`config.mk`:
```
export PLATFORM = asap7
export DESIGN_NAME = mem_wb_writeback
export DESIGN_NICKNAME = d
export VERILOG_FILES = /design/src/rtl/mem_wb_writeback.sv
export SDC_FILE = /design/constraint.sdc
export NUM_CORES = 1
export LEC_CHECK = 0
export ABC_AREA = 1
export ABC_CLOCK_PERIOD_IN_PS = 485
export BUFFER_PORTS_ARGS = -buffer_cell BUFx2_ASAP7_75t_R
export CELL_PAD_IN_SITES_DETAIL_PLACEMENT = 0
export CELL_PAD_IN_SITES_GLOBAL_PLACEMENT = 1
export CORE_UTILIZATION = 46
export CORNER = TC
export DETAILED_ROUTE_END_ITERATION = 8
export PLACE_DENSITY = 0.92
export SKIP_LAST_GASP = 1
export SLEW_MARGIN = 10
export SYNTH_ARGS = -nofsm -noshare
export SYNTH_HDL_FRONTEND = slang
export SYNTH_SLANG_ARGS = --single-unit
```
`constraint.sdc`:
```
# times in ps, capacitances in fF
create_clock -name clk -period 485 [get_ports clk]
set_input_delay 0 -clock clk [delete_from_list [all_inputs] [get_ports clk]]
set_output_delay 0 -clock clk [all_outputs]
set_load 2 [all_outputs]
```
`src/rtl/mem_wb_writeback.sv`:
```
// rtl/mem_wb_writeback.sv - MEM/WB stage: load formatting, destination select, writeback FIFO
module mem_wb_writeback #(
    parameter int DEPTH = 2,
    parameter int CNT_W = 16
) (
    input  logic             clk,
    input  logic             rst_n,
    input  logic             in_valid,
    output logic             in_ready,
    input  logic [5:0]       opcode,
    input  logic [4:0]       rt,
    input  logic [4:0]       rd,
    input  logic             RegDst,
    input  logic             RegWrite,
    input  logic             MemToReg,
    input  logic [31:0]      alu_result,
    input  logic [31:0]      mem_read_data,
    output logic             wb_valid,
    input  logic             wb_ready,
    output logic [4:0]       wb_addr,
    output logic [31:0]      wb_data,
    output logic             misalign,
    output logic [CNT_W-1:0] retired_cnt
);

    localparam int AW = $clog2(DEPTH);

    logic [AW:0]  wr_ptr, rd_ptr, wr_ptr_nx, rd_ptr_nx;
    logic [4:0]   addr_mem [DEPTH];
    logic [31:0]  data_mem [DEPTH];
    logic         full, empty, accept, push, pop;
    logic [4:0]   dest;
    logic         is_half, misal_ld;
    logic [7:0]   sel_byte;
    logic [15:0]  sel_half;
    logic [31:0]  fmt_data, new_data;

    // Wrap bit distinguishes full from empty when the index bits match
    assign full     = (wr_ptr[AW] != rd_ptr[AW]) && (wr_ptr[AW-1:0] == rd_ptr[AW-1:0]);
    assign empty    = (wr_ptr == rd_ptr);
    assign in_ready = !full;
    assign wb_valid = !empty;

    assign accept   = in_valid && in_ready;
    assign dest     = RegDst ? rd : rt;
    assign is_half  = (opcode == 6'h21) || (opcode == 6'h25);
    assign misal_ld = MemToReg && is_half && alu_result[0];
    // Dropped instructions are still consumed; only useful writes occupy a slot
    assign push     = accept && RegWrite && (dest != 5'd0) && !misal_ld;
    assign pop      = wb_valid && wb_ready;

    assign wr_ptr_nx = wr_ptr + {{AW{1'b0}}, push};
    assign rd_ptr_nx = rd_ptr + {{AW{1'b0}}, pop};

    // Little-endian lane extraction for sub-word loads
    always_comb begin
        sel_byte = mem_read_data[7:0];
        case (alu_result[1:0])
            2'd0: sel_byte = mem_read_data[7:0];
            2'd1: sel_byte = mem_read_data[15:8];
            2'd2: sel_byte = mem_read_data[23:16];
            2'd3: sel_byte = mem_read_data[31:24];
            default: sel_byte = mem_read_data[7:0];
        endcase
        sel_half = alu_result[1] ? mem_read_data[31:16] : mem_read_data[15:0];
    end

    // Sign/zero extension by opcode; anything not a sub-word load takes the full word
    always_comb begin
        fmt_data = mem_read_data;
        case (opcode)
            6'h20:   fmt_data = {{24{sel_byte[7]}}, sel_byte};
            6'h24:   fmt_data = {24'd0, sel_byte};
            6'h21:   fmt_data = {{16{sel_half[15]}}, sel_half};
            6'h25:   fmt_data = {16'd0, sel_half};
            default: fmt_data = mem_read_data;
        endcase
        new_data = MemToReg ? fmt_data : alu_result;
    end

    // Storage array; contents are meaningless until written, so no reset
    always_ff @(posedge clk) begin
        if (push) begin
            addr_mem[wr_ptr[AW-1:0]] <= dest;
            data_mem[wr_ptr[AW-1:0]] <= new_data;
        end
    end

    // Pointers, sticky misalign flag and retire counter
    always_ff @(posedge clk or negedge rst_n) begin
        if (!rst_n) begin
            wr_ptr      <= '0;
            rd_ptr      <= '0;
            misalign    <= 1'b0;
            retired_cnt <= '0;
        end else begin
            wr_ptr <= wr_ptr_nx;
            rd_ptr <= rd_ptr_nx;
            if (accept && misal_ld) begin
                misalign <= 1'b1;
            end
            if (pop) begin
                retired_cnt <= retired_cnt + {{(CNT_W-1){1'b0}}, 1'b1};
            end
        end
    end

    // Registered head copy: tracks the next head, bypassing the array when the
    // incoming write becomes the head, and holds its last value when empty
    always_ff @(posedge clk or negedge rst_n) begin
        if (!rst_n) begin
            wb_addr <= 5'd0;
            wb_data <= 32'd0;
        end else if (wr_ptr_nx != rd_ptr_nx) begin
            if (push && (rd_ptr_nx == wr_ptr)) begin
                wb_addr <= dest;
                wb_data <= new_data;
            end else begin
                wb_addr <= addr_mem[rd_ptr_nx[AW-1:0]];
                wb_data <= data_mem[rd_ptr_nx[AW-1:0]];
            end
        end
    end

endmodule
```
==> metrics.log, run 1 <==
[metrics] die area: 351 sq um
[metrics] Comb power frac: between 60 and 70%
[metrics] vias after detailed routing: just under 10000
[metrics] Maximum Capacitance Violations: 0
[metrics] Reg2Reg Setup Slack: 72 ps
[metrics] Gates resized, CTS repair: 0
[metrics] endpoint arrival time on the critical path: about 480 ps
[metrics] CP Data Required Time: 549 ps
[metrics] most frequently used flop master after synthesis: DFFHQNx1_ASAP7_75t_R
[metrics] Hold Worst Slack: 0.675 ps
[metrics] cts bufs inserted: 17
[metrics] Cell Area, Synth: about 130 sq um
[metrics] length of routed M3 wiring: 1300 um
[metrics] H-tree level count: 4
[metrics] max-slew violation count: 0
[metrics] final-report hold violation count: 0
[metrics] number of design-rule violations left by the first detailed-router iteration: roughly 210
[metrics] PnR Total Power: about 2.8 mW
[metrics] routed length on M4: between 200 and 250 um
[metrics] leakage: between 100 and 150 nW
[metrics] final std cell area, no fill: 162 sq um
[metrics] Remaining DRCs: 0
[metrics] clock latency at the later pin of the worst-skew pair: between 80 and 90 ps
[metrics] highest fanout seen on the critical path: 31
[metrics] TritonCTS clock tree: built
[metrics] # fillers: 1431
[metrics] gr usage total: around a tenth
[metrics] largest net degree at the start of global routing: between 70 and 80
[metrics] count of distinct cell types in the synthesized netlist: 36
[metrics] fraction of synthesis flops using an asynchronous set or reset pin: between 40% and 50%
[metrics] total power density per cell area: 17400 mW/mm^2
[metrics] Worst Reg2Reg Path Length in Cells: 10
[metrics] # IOs: 143
[metrics] via count of the first global-routing pass: around 9000
[metrics] Core ar.: ~270 sq um
[metrics] dpl cell area: between 100 and 150 sq um
[metrics] signed area change from the synthesized netlist to the final layout: 26.0%
[metrics] total setup violations reported at the end of the flow: 0
[metrics] final setup margin: 72.4 ps
[metrics] Avg Vias per Cell: 6.24
[metrics] M2 routed wirelength after detailed routing: around 1100 um
[metrics] nature of the critical path startpoint: register
[metrics] share of total power in sequential cells: 25.2%
[metrics] most common library cell in the layout ignoring fill and taps: BUFx2_ASAP7_75t_R
[metrics] CTS clock-pin slew for the worst setup and hold paths: 15 ps
[metrics] slew margin rel.: about 23%
[metrics] internal power summed over all cells: 1.52 mW
[metrics] Total Negative Setup Slacks: 0 ps
[metrics] global-route wire length before repair: 4430 um
[metrics] Clk pwr share: between 10% and 20%
[metrics] TritonCTS sink count: ~130
[metrics] Worst Hold Class: in -> reg
[metrics] die extent in y: roughly 19 um
[metrics] Layout Nets: between 1000 and 1500
[metrics] status: complete, no violations
[metrics] worst slew pin tran: 247 ps
[metrics] Clock Path Buffers: 2
[metrics] final worst-path cycle share: a little under nine tenths
[metrics] kind of capture point of the worst setup path: register
[metrics] number of iterations in the first detailed-routing pass: 4
[metrics] flops & latches, synth: approximately 130
[metrics] final antenna diode count: 0
[metrics] total of buffers placed on input and output ports: 142
[metrics] Die Wd: between 15 and 20 um
[metrics] number of antenna-violating nets in the routed design: 0
[metrics] Setup WS pre-CTS: approximately 85 ps
[metrics] reported net switching power: ~1.3 mW
[metrics] Critical Path Source: wr_ptr[0]
[metrics] global route total overflow: 0
[metrics] fraction of power spent switching nets: a little under half
[metrics] setup repair after global routing missed its margin: false
[metrics] row count: between 60 and 70
[metrics] share of cells above drive strength 1: a little over a third
[metrics] maximum VDD drop: between 0.007 and 0.008 V
[metrics] gp weighted congestion: 0.562
[metrics] Setup crit end: wb_data[22]
[metrics] minimum clock period after layout: 413 ps
[metrics] reg-to-reg critical path endpoint: wb_data[22]
[metrics] number of cells produced by synthesis: just over 1000
[metrics] maximum clock rate: 2420 MHz
[metrics] share of synthesized area occupied by flip-flops and latches: about a third
[metrics] Worst R2R Start: wr_ptr[0]
[metrics] critical hold path startpoint: mem_read_data[4]
[metrics] mean routed wirelength per cell: between 1.5 and 2 um
[metrics] final routed wirelength across all metal layers: 2700 um
[metrics] initial standard-cell utilization of the core: ~47%
[metrics] commonest cells after routing, fill and taps aside: BUFx2_ASAP7_75t_R (353), NAND2x1_ASAP7_75t_R (163), NOR2x1_ASAP7_75t_R (156), INVx1_ASAP7_75t_R (133), AO21x1_ASAP7_75t_R (133)
[metrics] estimated wirelength of the detail-placed design: about 1900 um
[metrics] class of the most critical setup path: reg -> reg
[metrics] root buffer selected by CTS: BUFx4_ASAP7_75t_R
[metrics] setup clock skew after layout: around 5.7 ps
[metrics] yosys synthesis warning count: 1
[metrics] mean post-synth cell area: about 0.13 sq um
[layer usage]
metal  GRT usage, %  share of wire (%)  up-vias
M1                -                  -     3900
M2             23.3                 40     5109
M3             19.4                 48      508
M4             2.54                8.3       87
M5             2.43                3.1        0
M6                0                  0        0
M7                0                  0        -
[cells by family (layout without fill, tap and decap cells)]
| kind of cell | count (synthesis) | after routing | share of synthesized area, % |
|---|---|---|---|
| AO/OA/AOI/OAI | 255 | 255 | 20.7 |
| buffers and inverters | 199 | 539 | 9.08 |
| other | 1 | 58 | 0.0340 |
| XOR/XNOR | 23 | 23 | 2.87 |
| flip-flops | 132 | 132 | 33.8 |
| AND/OR/NAND/NOR | 411 | 411 | 33.4 |
[worst min-delay path by stage]
| stage | end | cells after the start |
|---|---|---|
| floorplan | misalign | 0 |
| global placement | wb_data[7] | 1 |
| detailed placement | wb_data[7] | 1 |
| CTS | data_mem[1][28] | 6 |
| global route | data_mem[1][4] | 6 |
| finish | data_mem[1][4] | 6 |
[cell usage after synthesis (all sizes together), types with 2 or more instances]
cell       number  share of area [%]
DFFHQN         74                 17
AND2           18                1.3
XNOR2           5               0.62
OR2             2               0.14
AO21          133                9.0
NAND3          39                6.9
AOI221          8                1.3
OA21           11               0.87
NAND2         186                 14
DFFASRHQN      58                 17
OR4             2               0.16
NOR2          157                 11
AOI22           7               0.79
AND3            3               0.20
AOI21          49                4.4
XOR2           18                2.2
INV           137                4.7
OAI21          45                4.1
BUF            62                4.4
[flip-flops by register name (all words and copies together), names as in the netlist]
register	cells
addr_mem	10
wr_ptr	2
misalign	1
rd_ptr	2
retired_cnt	16
data_mem	64
wb_addr	5
wb_data	32
[repair_timing]
item                                   CTS  global route
setup endpoints to repair                0             0
endpoints found under the hold margin  137             0
setup buffers                            0             0
hold buffers                           209             0
[power by group through the flow]
| stage | sequential [mW] | clock [mW] | combinational (mW) |
|---|---|---|---|
| global placement | 0.716 | 0 | 1.69 |
| CTS | 0.709 | 0.334 | 1.78 |
| finish | 0.709 | 0.332 | 1.77 |
| floorplan | 0.707 | 0 | 1.58 |
| global route | 0.718 | 0.345 | 1.87 |
| detailed placement | 0.717 | 0 | 1.71 |
[cell type report]
class                           instances  area, sq um  share of cell area [%]
Clock buffer                           26         4.80                    2.96
Clock inverter                          6        0.467                   0.288
Inverter                              137         6.07                    3.74
Multi-Input combinational cell        689         73.4                    45.3
Sequential cell                       132         43.6                    26.9
Tap cell                              122         3.56                    2.19
Tie cell                               58         2.54                    1.56
Timing Repair Buffer                  370         27.7                    17.1
[worst max-delay path, cell delays in order, from the launching register on]
cell and delay (ps):
DFFASRHQNx1_ASAP7_75t_R 82, XOR2x2_ASAP7_75t_R 43, NOR2x1_ASAP7_75t_R 20, NOR2x2_ASAP7_75t_R 18
XOR2x2_ASAP7_75t_R 72, BUFx6f_ASAP7_75t_R 48, AO21x1_ASAP7_75t_R 30, NAND2x1_ASAP7_75t_R 12
NAND2x1_ASAP7_75t_R 20, OAI21x1_ASAP7_75t_R 18, NAND2x2_ASAP7_75t_R 16
[through the flow]
stage               cells  utilization, %
finish               1540            59.0
global route         1540            59.0
CTS                  1540            59.0
detailed placement   1299            51.5
global placement     1299            51.5
floorplan            1078               -
Power figures use the tool's default switching activity.
==> inputs of run 2 (changes only) <==
--- a/config.mk
+++ b/config.mk
@@ -5,12 +5,11 @@
 export SDC_FILE = /design/constraint.sdc
 export NUM_CORES = 1
 export LEC_CHECK = 0
-export ABC_AREA = 1
 export ABC_CLOCK_PERIOD_IN_PS = 485
 export BUFFER_PORTS_ARGS = -buffer_cell BUFx2_ASAP7_75t_R
 export CELL_PAD_IN_SITES_DETAIL_PLACEMENT = 0
 export CELL_PAD_IN_SITES_GLOBAL_PLACEMENT = 1
-export CORE_UTILIZATION = 46
+export CORE_UTILIZATION = 45
 export CORNER = TC
 export DETAILED_ROUTE_END_ITERATION = 8
 export PLACE_DENSITY = 0.92
==> run 2 against run 1 <==
  * Synthesized cell count fell by 21%
  * Core utilization fell by 1.1 points
  * Clock power rose by 19%
  * First-iteration DRC count rose by 40%
  * Maximum frequency fell by 1.6%
  * Cell count fell by 19%
  * Combinational power fell by 33%
  * Die area fell by 13%
  * Total power fell by 20%
  * Final area fell by 15%
  * Routed wire length fell by 4.2%
  * Global-route usage rose by 0.49 points
  * Critical path type unchanged
  * Critical endpoint is now addr_mem[1][3]
==> metrics.log, run 2 <==
[metrics] most common library cell in the layout ignoring fill and taps: BUFx2_ASAP7_75t_R
[metrics] Maximum Capacitance Violations: 0
[metrics] most frequently used flop master after synthesis: DFFHQNx1_ASAP7_75t_R
[metrics] maximum VDD drop: roughly 0.0064 V
[metrics] flops & latches, synth: approximately 130
[metrics] clock latency at the later pin of the worst-skew pair: 84 ps
[metrics] top cells by area in the synthesized netlist: DFFASRHQNx1_ASAP7_75t_R (20%), DFFHQNx1_ASAP7_75t_R (20%), OA21x2_ASAP7_75t_R (8.9%)
[metrics] M2 routed wirelength after detailed routing: around 1100 um
[metrics] fraction of power spent switching nets: around 36%
[metrics] CTS clock-pin slew for the worst setup and hold paths: approximately 16 ps
[metrics] worst slew pin tran: ~230 ps
[metrics] number of iterations in the first detailed-routing pass: 4
[metrics] Die Wd: around 17 um
[metrics] dominant delay contributor by cell family on the critical path: compound AO/OA/AOI/OAI gates
[metrics] TritonCTS clock tree: built
[metrics] share of synthesized area occupied by flip-flops and latches: 40.3%
[metrics] share of cells above drive strength 1: between 40 and 50%
[metrics] via count of the first global-routing pass: roughly 8000
[metrics] delay contributed by the slowest stage of the critical path: slightly above 80 ps
[metrics] Sequential cell area: between 40 and 50 sq um
[metrics] chain of cells forming the critical path: XNOR2x2 > AOI21x1 > OA211x2 > NAND2x1 > BUFx3 > OA21x2 > BUFx2
[metrics] Avg Vias per Cell: around 7.0
[metrics] slew margin rel.: between 20% and 30%
[metrics] largest net degree at the start of global routing: 67
[metrics] class of the most critical setup path: reg -> reg
[metrics] # fillers: 1212
[metrics] fraction of synthesis flops using an asynchronous set or reset pin: between 40% and 50%
[metrics] Worst Path Buf+Inv: 2
[metrics] reported net switching power: just over 800 uW
[metrics] Clk pwr share: between 15 and 20%
[metrics] internal power summed over all cells: ~1.4 mW
[metrics] most frequent cells after synthesis: OA21x2_ASAP7_75t_R (94), NAND2x1_ASAP7_75t_R (89), INVx1_ASAP7_75t_R (83)
[metrics] commonest cells after routing, fill and taps aside: BUFx2_ASAP7_75t_R (280), OA21x2_ASAP7_75t_R (94), NAND2x1_ASAP7_75t_R (89), INVx1_ASAP7_75t_R (83), AO21x1_ASAP7_75t_R (75)
[metrics] gp weighted congestion: 0.579
[metrics] die extent in y: roughly 17 um
[metrics] Comb power frac: between 50 and 60%
[metrics] mean post-synth cell area: 0.133 sq um
[metrics] initial standard-cell utilization of the core: 45.5%
[metrics] row count: 57
[metrics] Core ar.: between 200 and 250 sq um
[metrics] number of antenna-violating nets in the routed design: 0
[metrics] yosys synthesis warning count: 1
[metrics] CP Data Required Time: between 500 and 600 ps
[metrics] global route total overflow: 0
[metrics] estimated wirelength of the detail-placed design: about 1800 um
[metrics] status: complete, no violations
[metrics] global-route wire length before repair: 4030 um
[metrics] die area: 306 sq um
[metrics] minimum clock period after layout: ~420 ps
[metrics] Largest register FFs: between 60 and 70
[metrics] setup repair after global routing missed its margin: false
[metrics] length of routed M3 wiring: 1130 um
[metrics] number of cells produced by synthesis: approximately 810
[metrics] final worst-path cycle share: between 80 and 90%
[metrics] final antenna diode count: 0
[metrics] Hold Worst Slack: a little over 3 ps
[metrics] total of buffers placed on input and output ports: approximately 140
[metrics] number of design-rule violations left by the first detailed-router iteration: slightly below 300
[metrics] post-CTS setup repair buffer count: 0
[metrics] dominant cell type by area after synthesis: DFFASRHQNx1_ASAP7_75t_R
[metrics] Cell Area, Synth: between 100 and 150 sq um
[metrics] max-slew violation count: 0
[metrics] count leader, synth: OA21x2_ASAP7_75t_R
[metrics] leakage: around 110 nW
[metrics] CP max stage cell: DFFASRHQNx1_ASAP7_75t_R
[metrics] Remaining DRCs: 0
[metrics] endpoint arrival time on the critical path: slightly below 500 ps
[metrics] Worst Hold Class: in -> reg
[metrics] total power density per cell area: approximately 16000 mW/mm^2
[metrics] Clock Path Buffers: 2
[metrics] final routed wirelength across all metal layers: 2590 um
[metrics] signed area change from the synthesized netlist to the final layout: 27.3%
[metrics] area fraction of the dominant cell type after synthesis: between 20% and 30%
[metrics] cts bufs inserted: 17
[metrics] vias after detailed routing: approximately 8700
[metrics] share of total power in sequential cells: 30.1%
[metrics] total setup violations reported at the end of the flow: 0
[metrics] final-report hold violation count: 0
[metrics] # IOs: about 140
[metrics] mean routed wirelength per cell: a little over 2 um
[metrics] nature of the critical path startpoint: register
[metrics] maximum clock rate: ~2400 MHz
[metrics] highest fanout seen on the critical path: 57
[metrics] count of distinct cell types in the synthesized netlist: 34
[metrics] H-tree level count: 4
[metrics] area of combinational cells with multiple inputs: 55.6 sq um
[metrics] kind of capture point of the worst setup path: register
[metrics] TritonCTS sink count: ~130
[metrics] gr usage total: around 10%
[metrics] root buffer selected by CTS: BUFx4_ASAP7_75t_R
[metrics] setup clock skew after layout: 5.50 ps
[metrics] Layout Nets: about 1200
[metrics] routed length on M4: 330 um
[metrics] Total Negative Setup Slacks: 0 ps
## run 2: cell count changes after synthesis, sizes merged, moves of 32 or more
cell,before,now
AND2,18,63
NOR2,157,6
OA21,11,94
AO21,133,75
NAND3,39,1
OA211,0,37
INV,137,83
AOI21,49,17
NAND2,186,89
## run 2: cell type report
type / instances / area share (%)
Tie cell: 58 / 1.85
Clock inverter: 11 / 1.16
Clock buffer: 21 / 3.72
Tap cell: 114 / 2.42
Inverter: 83 / 2.64
Multi-Input combinational cell: 533 / 40.4
Sequential cell: 132 / 31.7
Timing Repair Buffer: 297 / 16.1
## run 2: per-layer routing
layer | global-route usage, % | vias to the layer above | part of all wire (%)
M1 | - | 3368 | -
M2 | 26.3 | 4698 | 41
M3 | 18.3 | 596 | 44
M4 | 3.53 | 56 | 13
M5 | 2.41 | 0 | 2.2
M6 | 0 | 0 | 0
M7 | 0 | - | 0
## run 2: worst paths after layout
check | slack [ps] | depth (start not counted) | endpoint | from
max in group asynchronous | 402 | 7 | wr_ptr[0] | rst_n
min | 3 | 5 | addr_mem[0][2] | rd[2]
max | 66 | 7 | addr_mem[1][3] | rd_ptr[0]
min in group asynchronous | 9 | 7 | wb_addr[2] | rst_n
min reg2reg | 57 | 1 | wb_data[18] | wb_data[18]
max reg2reg | 66 | 7 | addr_mem[1][3] | rd_ptr[0]
## run 2: what timing repair did
action,CTS,global route
gates resized for setup,0,0
setup endpoints to repair,0,0
hold buffers,138,0
endpoints found under the hold margin,171,0
## run 2: power groups by stage
stage                     logic (mW)  clock network (mW)  registers [mW]
after floorplan                 1.02                   0           0.678
after global placement          1.14                   0           0.690
after detailed placement        1.15                   0           0.693
after CTS                       1.19               0.395           0.683
after global routing            1.24               0.405           0.690
final                           1.19               0.394           0.682
## run 2: cells by family after synthesis
family                    synth area share [%]
other                                   0.0405
DFF                                       40.3
AOI/OAI and AO/OA                         31.8
xor gates and xnor gates                  2.52
and+or+nand+nor                           17.1
buffers and inverters                     8.18
## run 2: worst register-to-register path, stage by stage (launching register included)
cell                     delay, ps
DFFASRHQNx1_ASAP7_75t_R         83
XNOR2x2_ASAP7_75t_R             46
AOI21x1_ASAP7_75t_R             11
OA211x2_ASAP7_75t_R             56
NAND2x1_ASAP7_75t_R             25
BUFx3_ASAP7_75t_R               68
OA21x2_ASAP7_75t_R              99
BUFx2_ASAP7_75t_R               19
## run 2: metrics by stage
stage                     setup WS (ps)  utilization [%]  std cells  cell area [sq um]  power (mW)
after floorplan                     101                -        868                111        1.70
after global placement             78.2             50.8       1079                121        1.83
after detailed placement           72.5             50.8       1079                121        1.85
after CTS                          73.6             57.8       1249                137        2.27
after global routing               61.8             57.8       1249                137        2.34
final                              65.6             57.8       1249                137        2.27
==> inputs of run 3 (changes only) <==
--- a/config.mk
+++ b/config.mk
@@ -13,6 +13,7 @@
 export CORNER = TC
 export DETAILED_ROUTE_END_ITERATION = 8
 export PLACE_DENSITY = 0.92
+export REMOVE_ABC_BUFFERS = 1
 export SKIP_LAST_GASP = 1
 export SLEW_MARGIN = 10
 export SYNTH_ARGS = -nofsm -noshare
==> run 3 against run 2 <==
  * Hold slack gained 0.88 ps
  * Maximum frequency shrank 2.9%
  * Combinational power is essentially flat
  * Total power grew 1.2%
  * Clock skew shrank 0.41 ps
  * Sequential power is essentially flat
  * Clock power grew 3%
  * Sequential cell count is the same
  * First-iteration DRC count shrank 18%
  * Largest cell class unchanged
==> metrics.log, run 3 (synthesized netlist as in run 2, its figures left out) <==
[metrics] status: complete, no violations
[metrics] Largest register FFs: 64
[metrics] Clock Path Buffers: 2
[metrics] gr usage total: between 10% and 20%
[metrics] die area: just over 300 sq um
[metrics] dpl cell area: 121 sq um
[metrics] class of the most critical setup path: reg -> reg
[metrics] Remaining DRCs: 0
[metrics] global route total overflow: 0
[metrics] kind of capture point of the worst setup path: register
[metrics] maximum clock rate: about 2300 MHz
[metrics] max-slew violation count: 0
[metrics] signed area change from the synthesized netlist to the final layout: 28.9%
[metrics] total power density per cell area: ~16000 mW/mm^2
[metrics] H-tree level count: 4
[metrics] dominant delay contributor by cell family on the critical path: simple AND/OR/NAND/NOR gates
[metrics] TritonCTS sink count: 132
[metrics] share of total power in sequential cells: ~30%
[metrics] final std cell area, no fill: roughly 140 sq um
[metrics] slew margin rel.: between 30% and 40%
[metrics] die extent in y: 17.5 um
[metrics] TritonCTS clock tree: built
[metrics] number of design-rule violations left by the first detailed-router iteration: between 200 and 250
[metrics] nature of the critical path startpoint: register
[metrics] Comb power frac: a little over half
[metrics] total of buffers placed on input and output ports: 142
[metrics] cts bufs inserted: 17
[metrics] Die Wd: between 15 and 20 um
[metrics] Avg Vias per Cell: a little over 7
[metrics] Maximum Capacitance Violations: 0
[metrics] via count of the first global-routing pass: about 8300
[metrics] Clk pwr share: 17.7%
[metrics] gp weighted congestion: 0.578
[metrics] setup repair after global routing missed its margin: false
[metrics] minimum clock period after layout: 432 ps
[metrics] CP Data Required Time: 546 ps
[metrics] Gates resized, CTS repair: 0
[metrics] # IOs: ~140
[metrics] share of cells above drive strength 1: around half
[metrics] chain of cells forming the critical path: XNOR2x2 > AOI21x1 > OA211x2 > BUFx3 > AND2x2 > NAND2x1 > OA211x2 > AOI21x1
[metrics] Worst Hold Class: in -> reg
[metrics] number of iterations in the first detailed-routing pass: 6
[metrics] maximum VDD drop: 0.00751 V
[metrics] final antenna diode count: 0
[metrics] CTS clock-pin slew for the worst setup and hold paths: between 15 and 20 ps
[metrics] Worst Path Buf+Inv: 1
[metrics] root buffer selected by CTS: BUFx4_ASAP7_75t_R
[metrics] final routed wirelength across all metal layers: 2710 um
[metrics] endpoint arrival time on the critical path: roughly 490 ps
[metrics] most common library cell in the layout ignoring fill and taps: BUFx2_ASAP7_75t_R
[metrics] initial standard-cell utilization of the core: between 40% and 50%
[metrics] CP max stage cell: AND2x2_ASAP7_75t_R
[metrics] row count: between 50 and 60
[metrics] delay contributed by the slowest stage of the critical path: between 90 and 100 ps
[metrics] vias after detailed routing: between 8000 and 9000
[metrics] final worst-path cycle share: about nine tenths
[metrics] fraction of power spent switching nets: a little over a third
[metrics] Core ar.: roughly 240 sq um
[metrics] total setup violations reported at the end of the flow: 0
[metrics] estimated wirelength of the detail-placed design: 1740 um
[metrics] leakage: ~110 nW
[metrics] global-route wire length before repair: 4240 um
[metrics] number of antenna-violating nets in the routed design: 0
[metrics] Hold Worst Slack: just under 4 ps
[metrics] internal power summed over all cells: 1.45 mW
[metrics] setup clock skew after layout: around 5.1 ps
[metrics] largest net degree at the start of global routing: 58
[metrics] commonest cells after routing, fill and taps aside: BUFx2_ASAP7_75t_R (300), OA21x2_ASAP7_75t_R (94), NAND2x1_ASAP7_75t_R (89), INVx1_ASAP7_75t_R (83), AO21x1_ASAP7_75t_R (75)
[metrics] clock latency at the later pin of the worst-skew pair: 85 ps
[metrics] Layout Nets: approximately 1200
[metrics] final-report hold violation count: 0
[metrics] highest fanout seen on the critical path: 32
[metrics] worst slew pin tran: just over 200 ps
[metrics] mean routed wirelength per cell: between 2 and 2.5 um
[metrics] reported net switching power: 838 uW
-- run 3: cell count changes in the layout (fill, tap and decap cells not counted), sizes merged --
| cell | delta |
|---|---|
| BUF | +23 |
| INV | -1 |
-- run 3: worst paths after layout --
check | start | endpoint | slack [ps] | depth (start not counted)
worst min-delay path | mem_read_data[29] | wb_data[29] | 4 | 6
worst min register to register | wb_data[25] | wb_data[25] | 57 | 1
worst max-delay path | rd_ptr[0] | wb_data[23] | 53 | 8
max in group asynchronous | rst_n | wb_addr[3] | 344 | 8
min in group asynchronous | rst_n | wb_data[1] | 13 | 7
worst max register to register | rd_ptr[0] | wb_data[23] | 53 | 8
-- run 3: tightest hold or removal path, cell delays in order --
cell,delay [ps]
BUFx2_ASAP7_75t_R,16
AND2x2_ASAP7_75t_R,19
OA22x2_ASAP7_75t_R,27
NAND2x1_ASAP7_75t_R,10
OA211x2_ASAP7_75t_R,23
AOI21x1_ASAP7_75t_R,8
-- run 3: power by group through the flow --
stage	sequential [mW]	clock, mW	combinational [mW]
2_1_floorplan	0.685	0	0.921
3_3_place_gp	0.690	0	1.15
3_5_place_dp	0.692	0	1.16
4_1_cts	0.682	0.407	1.20
5_1_grt	0.690	0.417	1.26
6_report	0.682	0.405	1.21
-- run 3: per-stage QoR --
step | total power, mW | util, % | TNS (ps) | worst slack (ps) | std cells
floorplan | 1.61 | - | -14781 | -234 | 806
finish | 2.29 | 58.6 | 0 | 53.0 | 1271
detailed placement | 1.85 | 50.8 | 0 | 59.7 | 1081
global placement | 1.84 | 50.8 | 0 | 64.7 | 1081
CTS | 2.29 | 58.6 | 0 | 56.9 | 1271
global route | 2.37 | 58.6 | 0 | 41.2 | 1271
-- run 3: cell type report --
| cell class | instances | area, sq um |
|---|---|---|
| clock inverter | 10 | 1.55 |
| timing repair buffer | 319 | 23.7 |
| fill | 1196 | 98.5 |
| tap | 114 | 3.32 |
| clock buffer | 22 | 5.32 |
| inverter | 83 | 3.63 |
| tie | 58 | 2.54 |
| sequential | 132 | 43.6 |
| multi-input combinational | 533 | 55.6 |
-- run 3: what timing repair did --
action                                 in CTS  in global routing
setup endpoints to repair                   0                  0
setup buffers                               0                  0
hold buffers                              158                  0
endpoints found under the hold margin     171                  0
-- run 3: per-layer routing --
layer,vias up,wire (um),GRT usage (%)
M3,673,1310,21.8
M4,82,344,3.59
M1,3412,-,-
M5,0,72,2.55
M7,-,0,0
M6,0,0,0
M2,4797,989,25.0
